==> src/rtl/snake_px_pkg.sv <==
// rtl/snake_px_pkg.sv - shared types, constants and address helper for the snake pixel cell writer
package snake_px_pkg;

    localparam int PX_X_SHIFT = 1;
    localparam int PX_Y_SHIFT = 10;
    localparam int SCREEN_W   = 320;
    localparam int SCREEN_H   = 240;

    localparam logic [15:0] COLOR_SNAKE = 16'hFF00;
    localparam logic [15:0] COLOR_APPLE = 16'h00FF;
    localparam logic [15:0] COLOR_BG    = 16'h0000;

    typedef enum logic [1:0] {
        IDLE,
        LOAD,
        WRITE
    } px_state_t;

    typedef struct packed {
        logic [6:0]  x;
        logic [5:0]  y;
        logic [15:0] color;
    } px_req_t;

    function automatic logic [31:0] px_addr(input logic [31:0] base,
                                            input logic [8:0]  px,
                                            input logic [7:0]  py);
        return base | ({24'd0, py} << PX_Y_SHIFT) | ({23'd0, px} << PX_X_SHIFT);
    endfunction

endpackage

==> src/rtl/snake_px_req_fifo.sv <==
// rtl/snake_px_req_fifo.sv - synchronous request queue of px_req_t with read/write pointers and occupancy count
module snake_px_req_fifo
    import snake_px_pkg::*;
#(
    parameter int DEPTH = 4
) (
    input  logic    clk,
    input  logic    reset,
    input  logic    push,
    input  logic    pop,
    input  px_req_t din,
    output px_req_t dout,
    output logic    full,
    output logic    empty
);

    localparam int AW = (DEPTH > 1) ? $clog2(DEPTH) : 1;
    localparam logic [AW:0] FULL_COUNT = (AW + 1)'(DEPTH);

    px_req_t       mem_q [DEPTH];
    logic [AW-1:0] wr_ptr_q, wr_ptr_d;
    logic [AW-1:0] rd_ptr_q, rd_ptr_d;
    logic [AW:0]   count_q, count_d;
    logic          do_push, do_pop;

    assign full    = (count_q == FULL_COUNT);
    assign empty   = (count_q == '0);
    assign do_push = push && !full;
    assign do_pop  = pop && !empty;
    assign dout    = mem_q[rd_ptr_q];

    always_comb begin
        wr_ptr_d = wr_ptr_q;
        rd_ptr_d = rd_ptr_q;
        count_d  = count_q;
        if (do_push) begin
            wr_ptr_d = wr_ptr_q + 1'b1;
        end
        if (do_pop) begin
            rd_ptr_d = rd_ptr_q + 1'b1;
        end
        // Simultaneous push and pop leave occupancy unchanged.
        if (do_push && !do_pop) begin
            count_d = count_q + 1'b1;
        end else if (do_pop && !do_push) begin
            count_d = count_q - 1'b1;
        end
    end

    always_ff @(posedge clk) begin
        if (reset) begin
            wr_ptr_q <= '0;
            rd_ptr_q <= '0;
            count_q  <= '0;
        end else begin
            wr_ptr_q <= wr_ptr_d;
            rd_ptr_q <= rd_ptr_d;
            count_q  <= count_d;
        end
    end

    always_ff @(posedge clk) begin
        if (do_push) begin
            mem_q[wr_ptr_q] <= din;
        end
    end

endmodule

==> src/rtl/snake_px_cell_writer.sv <==
// rtl/snake_px_cell_writer.sv - queues cell draw requests and expands each into CELL_SIZE^2 Avalon pixel writes; SNAKE_PX_BOUNDS_CHECK_EN enables dropping out-of-grid requests
module snake_px_cell_writer
    import snake_px_pkg::*;
#(
    parameter int          CELL_SIZE  = 4,
    parameter int          GRID_W     = 80,
    parameter int          GRID_H     = 60,
    parameter logic [31:0] PX_BASE    = 32'hC800_0000,
    parameter int          FIFO_DEPTH = 4
) (
    input  logic        clk,
    input  logic        reset,
    input  logic        req_valid,
    output logic        req_ready,
    input  logic [6:0]  req_x,
    input  logic [5:0]  req_y,
    input  logic [15:0] req_color,
    output logic        busy,
    output logic        err_oob,
    output logic [31:0] vga_px_address,
    output logic        vga_px_write,
    output logic [15:0] vga_px_writedata,
    output logic        vga_px_read,
    input  logic        vga_px_waitrequest
);

    localparam logic [2:0] LAST = 3'(CELL_SIZE - 1);

`ifdef SNAKE_PX_BOUNDS_CHECK_EN
    localparam bit BOUNDS_EN = 1'b1;
`else
    localparam bit BOUNDS_EN = 1'b0;
`endif

    px_state_t   state_q, state_d;
    logic [8:0]  bx_q, bx_d;
    logic [7:0]  by_q, by_d;
    logic [2:0]  dx_q, dx_d;
    logic [2:0]  dy_q, dy_d;
    logic [31:0] addr_q, addr_d;
    logic        write_q, write_d;
    logic [15:0] data_q, data_d;

    logic        fifo_full, fifo_empty, fifo_push, fifo_pop;
    px_req_t     fifo_din, fifo_dout;
    logic        head_oob;
    logic [8:0]  head_bx;
    logic [7:0]  head_by;

    assign fifo_din  = '{x: req_x, y: req_y, color: req_color};
    assign req_ready = !fifo_full;
    assign fifo_push = req_valid && !fifo_full;

    snake_px_req_fifo #(
        .DEPTH (FIFO_DEPTH)
    ) u_fifo (
        .clk   (clk),
        .reset (reset),
        .push  (fifo_push),
        .pop   (fifo_pop),
        .din   (fifo_din),
        .dout  (fifo_dout),
        .full  (fifo_full),
        .empty (fifo_empty)
    );

    assign head_bx  = 9'(32'(fifo_dout.x) * 32'(CELL_SIZE));
    assign head_by  = 8'(32'(fifo_dout.y) * 32'(CELL_SIZE));
    assign head_oob = BOUNDS_EN &&
                      ((32'(fifo_dout.x) >= 32'(GRID_W)) || (32'(fifo_dout.y) >= 32'(GRID_H)));
    assign err_oob  = (state_q == LOAD) && !fifo_empty && head_oob;

    always_comb begin
        state_d  = state_q;
        bx_d     = bx_q;
        by_d     = by_q;
        dx_d     = dx_q;
        dy_d     = dy_q;
        addr_d   = addr_q;
        write_d  = write_q;
        data_d   = data_q;
        fifo_pop = 1'b0;
        unique case (state_q)
            IDLE: begin
                if (!fifo_empty) begin
                    state_d = LOAD;
                end
            end
            LOAD: begin
                // A dropped request re-enters LOAD; an empty queue there just falls back to IDLE.
                if (fifo_empty) begin
                    state_d = IDLE;
                end else begin
                    fifo_pop = 1'b1;
                    if (head_oob) begin
                        state_d = LOAD;
                    end else begin
                        bx_d    = head_bx;
                        by_d    = head_by;
                        dx_d    = 3'd0;
                        dy_d    = 3'd0;
                        addr_d  = px_addr(PX_BASE, head_bx, head_by);
                        data_d  = fifo_dout.color;
                        write_d = 1'b1;
                        state_d = WRITE;
                    end
                end
            end
            WRITE: begin
                if (write_q && !vga_px_waitrequest) begin
                    if (dx_q == LAST && dy_q == LAST) begin
                        write_d = 1'b0;
                        state_d = fifo_empty ? IDLE : LOAD;
                    end else begin
                        if (dx_q != LAST) begin
                            dx_d = dx_q + 3'd1;
                        end else begin
                            dx_d = 3'd0;
                            dy_d = dy_q + 3'd1;
                        end
                        addr_d = px_addr(PX_BASE, bx_q + {6'd0, dx_d}, by_q + {5'd0, dy_d});
                    end
                end
            end
            default: begin
                state_d = IDLE;
            end
        endcase
    end

    always_ff @(posedge clk) begin
        if (reset) begin
            state_q <= IDLE;
            bx_q    <= '0;
            by_q    <= '0;
            dx_q    <= '0;
            dy_q    <= '0;
            addr_q  <= '0;
            write_q <= 1'b0;
            data_q  <= '0;
        end else begin
            state_q <= state_d;
            bx_q    <= bx_d;
            by_q    <= by_d;
            dx_q    <= dx_d;
            dy_q    <= dy_d;
            addr_q  <= addr_d;
            write_q <= write_d;
            data_q  <= data_d;
        end
    end

    assign busy             = (state_q != IDLE) || !fifo_empty;
    assign vga_px_address   = addr_q;
    assign vga_px_write     = write_q;
    assign vga_px_writedata = data_q;
    assign vga_px_read      = 1'b0;

endmodule

==> config.mk <==
export PLATFORM = ihp-sg13g2
export DESIGN_NAME = snake_px_cell_writer
export DESIGN_NICKNAME = d
export VERILOG_FILES = /design/src/rtl/snake_px_pkg.sv /design/src/rtl/snake_px_req_fifo.sv /design/src/rtl/snake_px_cell_writer.sv
export SDC_FILE = /design/constraint.sdc
export NUM_CORES = 1
export LEC_CHECK = 0
export BUFFER_PORTS_ARGS = -buffer_cell sg13g2_buf_4
export CAP_MARGIN = 10
export CORE_MARGIN = 20
export CORE_UTILIZATION = 36
export DETAILED_ROUTE_END_ITERATION = 12
export PLACE_DENSITY = 0.64
export REMOVE_ABC_BUFFERS = 1
export SYNTH_ARGS = -nofsm -noshare
export SYNTH_HDL_FRONTEND = slang
export SYNTH_SLANG_ARGS = --single-unit
==> constraint.sdc <==
create_clock -name clk -period 2.1 [get_ports clk]
set_input_delay 0.42 -clock clk [delete_from_list [all_inputs] [get_ports clk]]
set_output_delay 0.42 -clock clk [all_outputs]
set_load 0.005 [all_outputs]
==> results of run 1 <==
kinds of logic after synthesis:
family / after synthesis
muxes: 148
buffers and inverters: 79
xor gates and xnor gates: 13
and+or+nand+nor: 161
AOI/OAI and AO/OA: 86
other: 2
DFF: 177
through the flow:
step	power, mW	utilization, %	hold WS [ns]	instance area [um^2]	setup WS [ns]
2_1_floorplan	6.362	-	0.2604	15760	0.1383
3_3_place_gp	6.706	42.00	0.2716	17200	0.4356
3_5_place_dp	6.726	42.00	0.2784	17200	0.4326
4_1_cts	10.13	45.87	0.1952	18790	0.6177
5_1_grt	10.42	45.87	0.1889	18790	0.5208
6_report	10.06	45.87	0.2099	18790	0.6412
cell usage after synthesis (all sizes together), types with 3 or more instances:
cell type / instances / area share [%]
nor3: 8 / 0.48
buf: 69 / 5.0
nor2: 11 / 0.58
nand3b: 4 / 0.34
inv: 10 / 0.36
and2: 7 / 0.42
nand2: 79 / 3.8
and4: 4 / 0.38
or3: 4 / 0.34
nand2b: 6 / 0.40
nand3: 16 / 0.96
nor2b: 7 / 0.42
a21o: 3 / 0.25
dfrbpq: 177 / 57
xnor2: 9 / 0.86
a21oi: 57 / 3.5
o21ai: 24 / 1.4
mux4: 29 / 7.3
mux2: 119 / 14
nand4: 5 / 0.36
xor2: 4 / 0.38
or2: 6 / 0.36
power breakdown:
group	internal (mW)	total (mW)	switching [mW]
logic	0.619	1.00	0.384
clock network	2.28	3.38	1.10
registers	5.44	5.67	0.238
metal layers:
| layer | share of wire [%] | vias to the layer above | wire [um] | track usage (%) |
|---|---|---|---|---|
| Metal5 | 0 | - | 0 | 0 |
| Metal4 | 0.87 | 0 | 223 | 0 |
| Metal3 | 47 | 38 | 12140 | 10.03 |
| Metal2 | 52 | 2397 | 13380 | 13.50 |
| Metal1 | - | 2913 | - | - |
worst max-delay path, delay by kind of cell (launching register included):
kind / cells / cell delay, ns
buf+inv: 2 / 0.34
flops: 1 / 0.26
simple gates: 2 / 0.33
compound gates: 3 / 0.39
state kept, by name (all words and copies together) (netlist names), 3 cells and up, named ones only:
name and cells:
by_q 6, dy_q 3, bx_q 7, vga_px_address 14
u_fifo.mem_q 116, vga_px_writedata 16, dx_q 3, u_fifo.count_q 3
worst max path at each step:
stage	startpoint	to
final	dx_q[0]	vga_px_address[6]
after global routing	u_fifo.count_q[0]	u_fifo.mem_q[2][21]
after CTS	u_fifo.count_q[0]	u_fifo.mem_q[0][24]
after detailed placement	req_valid	u_fifo.mem_q[0][6]
after global placement	req_valid	u_fifo.mem_q[0][4]
after floorplan	req_valid	u_fifo.mem_q[2][0]
cells in the final DEF, fill, tap and decap left out, drive strengths merged, types with 5 or more instances in the layout:
| cell type | instances |
|---|---|
| dfrbpq | 177 |
| tiehi | 177 |
| buf | 173 |
| mux2 | 119 |
| nand2 | 79 |
| a21oi | 57 |
| mux4 | 29 |
| inv | 25 |
| o21ai | 24 |
| nand3 | 16 |
| tielo | 14 |
| nor2 | 11 |
| xnor2 | 9 |
| nor3 | 8 |
| nor2b | 7 |
| and2 | 7 |
| or2 | 6 |
| nand2b | 6 |
| nand4 | 5 |
layout make-up:
class / count / share of cell area [%]
Clock inverter: 15 / 0.4345
Tie cell: 191 / 7.377
Timing Repair Buffer: 124 / 7.706
Clock buffer: 49 / 8.005
Sequential cell: 177 / 46.15
Multi-Input combinational cell: 408 / 30.04
Inverter: 10 / 0.2897
==> results.json, run 1 <==
{
  "crit_type": "flop to flop",
  "ir_worst_vdd_mv": 42.87,
  "synth_comb_area_leader": "multiplexers",
  "fin_nets": 994,
  "grt_pass1_vias": 5919,
  "n_tap_cell": 0,
  "fin_crit_ns": 1.459,
  "dp_cells": 910,
  "gp_congestion": 0.5223,
  "rows": 53,
  "drv_slew": 0,
  "drive_gt1_share_pct": 13.86,
  "dieArea_um2": 60060,
  "ys_ff_latch": 177,
  "first_iter_violations": 184,
  "dp_hpwl_um": 19130,
  "syn_area_per_cell_um2": 22.73,
  "grtUsageTotal_pct": 5.800,
  "hold_viol": 0,
  "clock_path_buffers": 3,
  "yosys.area_share.simple_pct": 9.168,
  "violations": "max-fanout violations",
  "grt_overflow_total": 0,
  "fin_crit_sh_pct": 69.47,
  "grt_max_degree": 17,
  "rr_worst_depth": 7,
  "postCtsSetupBuffers": 0,
  "numPortBuffers": 71,
  "holdPathStages": 2,
  "slowest_stage": "dfrbpq_1",
  "netlist-cell-type-count": 35,
  "wl_um": 25750,
  "reg2reg_from": "dx_q[0]",
  "die_width_um": 245.1,
  "syn_to_final_growth_pct": 24.11,
  "finalClockSkew_ns": 0.01094,
  "r2r_end": "vga_px_address[6]",
  "synth_compound_area_share_pct": 5.309,
  "wl_per_cell_um": 26.44,
  "clk_latency_ns": 0.37,
  "clock-sinks": 177,
  "grt_pass1_wl_um": 40680,
  "ys_warn_count": 1,
  "cts_resized": 0,
  "yosysSeqAreaShare_pct": 57.27,
  "multi_input_area_um2": 5645,
  "io_pins": 86,
  "status": "finished, violations left",
  "n_fill_cell": 2336,
  "fmax_ghz": 0.6855,
  "crit_fanout": 8,
  "worstHoldPathType": "primary input to flop",
  "seq_area_um2": 8671,
  "dr.pass1.iters": 4,
  "tritoncts": "done",
  "numCtsBuffers": 49,
  "setup_tns_ns": 0,
  "crit_path_end_kind": "flop",
  "hold_buffers": 0,
  "stdcell_count": 974,
  "power_density_nw_per_um2": 535.3,
  "post_drt_via_cell_ratio": 5.491,
  "worst_pin_slew_ns": 0.4154,
  "drv_cap": 0,
  "max_stage_delay_ns": 0.26,
  "setup_viol": 0,
  "arrival_ns": 1.70,
  "grt_setup_unrepaired": "no",
  "synth_cells": 666,
  "min_from": "reset",
  "ant_nets": 0,
  "fp.dieH_um": 245.1,
  "antenna_found_initial": 0,
  "vias": 5348,
  "relSlewSlack_pct": 83.43,
  "syn-cell-area_um2": 15140,
  "synth_mux_area_share_pct": 21.56,
  "required_ns": 2.34,
  "synth_ff_type": "dfrbpq_1",
  "cts_max_level": 5,
  "route.detailed.drc": 0,
  "core-area_um2": 40970,
  "min_to": "u_fifo.count_q[2]",
  "root_buffer": "buf_8",
  "leakage_nw": 1511,
  "path_clk_slew_ns": 0.03,
  "reg2reg_slack_ns": 0.64,
  "drv_fanout": 1,
  "crit_chain": "and4_1, a21o_1, a21o_1, buf_1, buf_1, nand3_1, o21ai_1",
  "synthXorXnorAreaFrac_pct": 1.246,
  "initial_core_util_pct": 36.96,
  "startpoint_type": "flop",
  "diodes": 0
}
Note: power is estimated with default switching activity, not from simulation.
==> run 2, diff against run 1 <==
--- a/config.mk
+++ b/config.mk
@@ -10,7 +10,7 @@
 export CORE_MARGIN = 20
 export CORE_UTILIZATION = 36
 export DETAILED_ROUTE_END_ITERATION = 12
-export PLACE_DENSITY = 0.64
+export PLACE_DENSITY = 0.66
 export REMOVE_ABC_BUFFERS = 1
 export SYNTH_ARGS = -nofsm -noshare
 export SYNTH_HDL_FRONTEND = slang
==> constraint.sdc (replaced) <==
create_clock -name clk -period 1.2 [get_ports clk]
set_input_delay 0.24 -clock clk [delete_from_list [all_inputs] [get_ports clk]]
set_output_delay 0.24 -clock clk [all_outputs]
set_load 0.005 [all_outputs]
==> results.json, run 2 (synthesized netlist as in run 1, its figures left out) <==
{
  "status": "finished, violations left",
  "violations": "max-fanout violations, negative setup slack",
  "clk_latency_ns": 0.37,
  "stdcell_area_um2": 19660,
  "io_pins": 86,
  "crit_type": "flop to output pin",
  "route.detailed.drc": 0,
  "ir_worst_vdd_mv": 16.91,
  "relSlewSlack_pct": 89.24,
  "grtUsageTotal_pct": 5.648,
  "crit_fanout": 5,
  "n_tap_cell": 0,
  "clock-sinks": 177,
  "diodes": 0,
  "vias": 5439,
  "n_fill_cell": 2271,
  "clock_path_buffers": 3,
  "post_dp_cell_area_um2": 17840,
  "grt_pass1_wl_um": 39720,
  "grt_max_degree": 17,
  "drv_slew": 0,
  "fp.dieH_um": 245.1,
  "worst_pin_slew_ns": 0.2699,
  "fin_ws_ns": -0.01381,
  "drv_fanout": 1,
  "fmax_ghz": 0.8239,
  "fin_crit_ns": 1.214,
  "cts_max_level": 5,
  "syn_to_final_growth_pct": 29.89,
  "fin_crit_sh_pct": 101.2,
  "setup_viol": 1,
  "first_iter_violations": 217,
  "die_width_um": 245.1,
  "gp_congestion": 0.5225,
  "startpoint_type": "flop",
  "regMostFlops": "u_fifo.mem_q",
  "root_buffer": "buf_8",
  "layout_common_cells": "177 x tiehi, 169 x dfrbpq_1, 119 x mux2_1",
  "required_ns": 0.96,
  "tritoncts": "done",
  "leakage_nw": 1477,
  "fin_nets": 1048,
  "path_clk_slew_ns": 0.03,
  "crit_path_end_kind": "output pin",
  "arrival_ns": 0.97,
  "dieArea_um2": 60060,
  "worstHoldPathType": "primary input to flop",
  "dp_hpwl_um": 19690,
  "fin_util_pct": 48.00,
  "rows": 53,
  "post_drt_via_cell_ratio": 5.291,
  "finalClockSkew_ns": 0.006271,
  "power_density_nw_per_um2": 905.2,
  "antenna_found_initial": 0,
  "hold_viol": 0,
  "numPortBuffers": 71,
  "mostFrequentLayoutCell": "tiehi",
  "wl_um": 25660,
  "drv_cap": 0,
  "largest_reg_flops": 116,
  "drive_gt1_share_pct": 18.29,
  "dr.pass1.iters": 4,
  "core-area_um2": 40970,
  "ant_nets": 0,
  "whs_ns": 0.07124,
  "numCtsBuffers": 49,
  "wl_per_cell_um": 24.96,
  "grt_overflow_total": 0,
  "grt_setup_unrepaired": "yes",
  "power_mw": 17.80,
  "grt_pass1_vias": 6062,
  "initial_core_util_pct": 36.96
}
[run 2: changes by cell type in the layout (fill, tap and decap cells not counted), sizes merged]
cell | previous run | this run
buf | 173 | 226
dlygate4sd3 | 0 | 1
[run 2: area by class of cell]
class,count,area (um^2),area share [%]
Inverter,10,54.43,0.2768
Clock buffer,49,1504,7.649
Multi-Input combinational cell,408,5668,28.82
Sequential cell,177,8686,44.17
Clock inverter,15,81.65,0.4152
Timing Repair Buffer,178,2284,11.62
Tie cell,191,1386,7.049
[run 2: through the flow]
stage,setup TNS (ns),worst slack (ns),instances
floorplan,-62.65,-0.6103,786
global placement,-1.020,-0.03419,948
detailed placement,-2.565,-0.07196,948
CTS,-0.05987,-0.05987,1012
global route,-0.9842,-0.07866,1028
finish,-0.01381,-0.01381,1028
[run 2: critical path: stages (launching register included)]
cell,delay (ns)
dfrbpq_2,0.20
or3_1,0.17
or3_1,0.15
buf_4,0.08
[run 2: final timing paths]
path	start	slack, ns	to	depth (start not counted)
worst max-delay path	u_fifo.count_q[0]	-0.01	busy	3
worst min-delay path	req_x[4]	0.07	u_fifo.mem_q[2][26]	2
worst max register to register	u_fifo.count_q[1]	0.03	u_fifo.mem_q[0][16]	8
worst min register to register	dy_q[2]	0.28	dy_q[2]	2
[run 2: per-layer routing]
metal,wire (um),part of all wire [%],GRT usage (%)
Metal4,232,0.90,0
Metal5,0,0,0
Metal2,13230,52,12.80
Metal3,12190,48,10.04
[run 2: repair_timing]
| action | in CTS | in global routing |
|---|---|---|
| resized for setup | 6 | 23 |
| setup buffers | 1 | 15 |
| pin swaps | 3 | 9 |
| endpoints found under the hold margin | 0 | 1 |
| endpoints found under the setup margin | 58 | 50 |
| hold buffers | 0 | 1 |
[run 2: report_power, final]
group | switching (mW) | internal (mW)
logic | 0.703 | 1.23
registers | 0.423 | 9.52
clock network | 1.93 | 3.99
total | 3.06 | 14.7
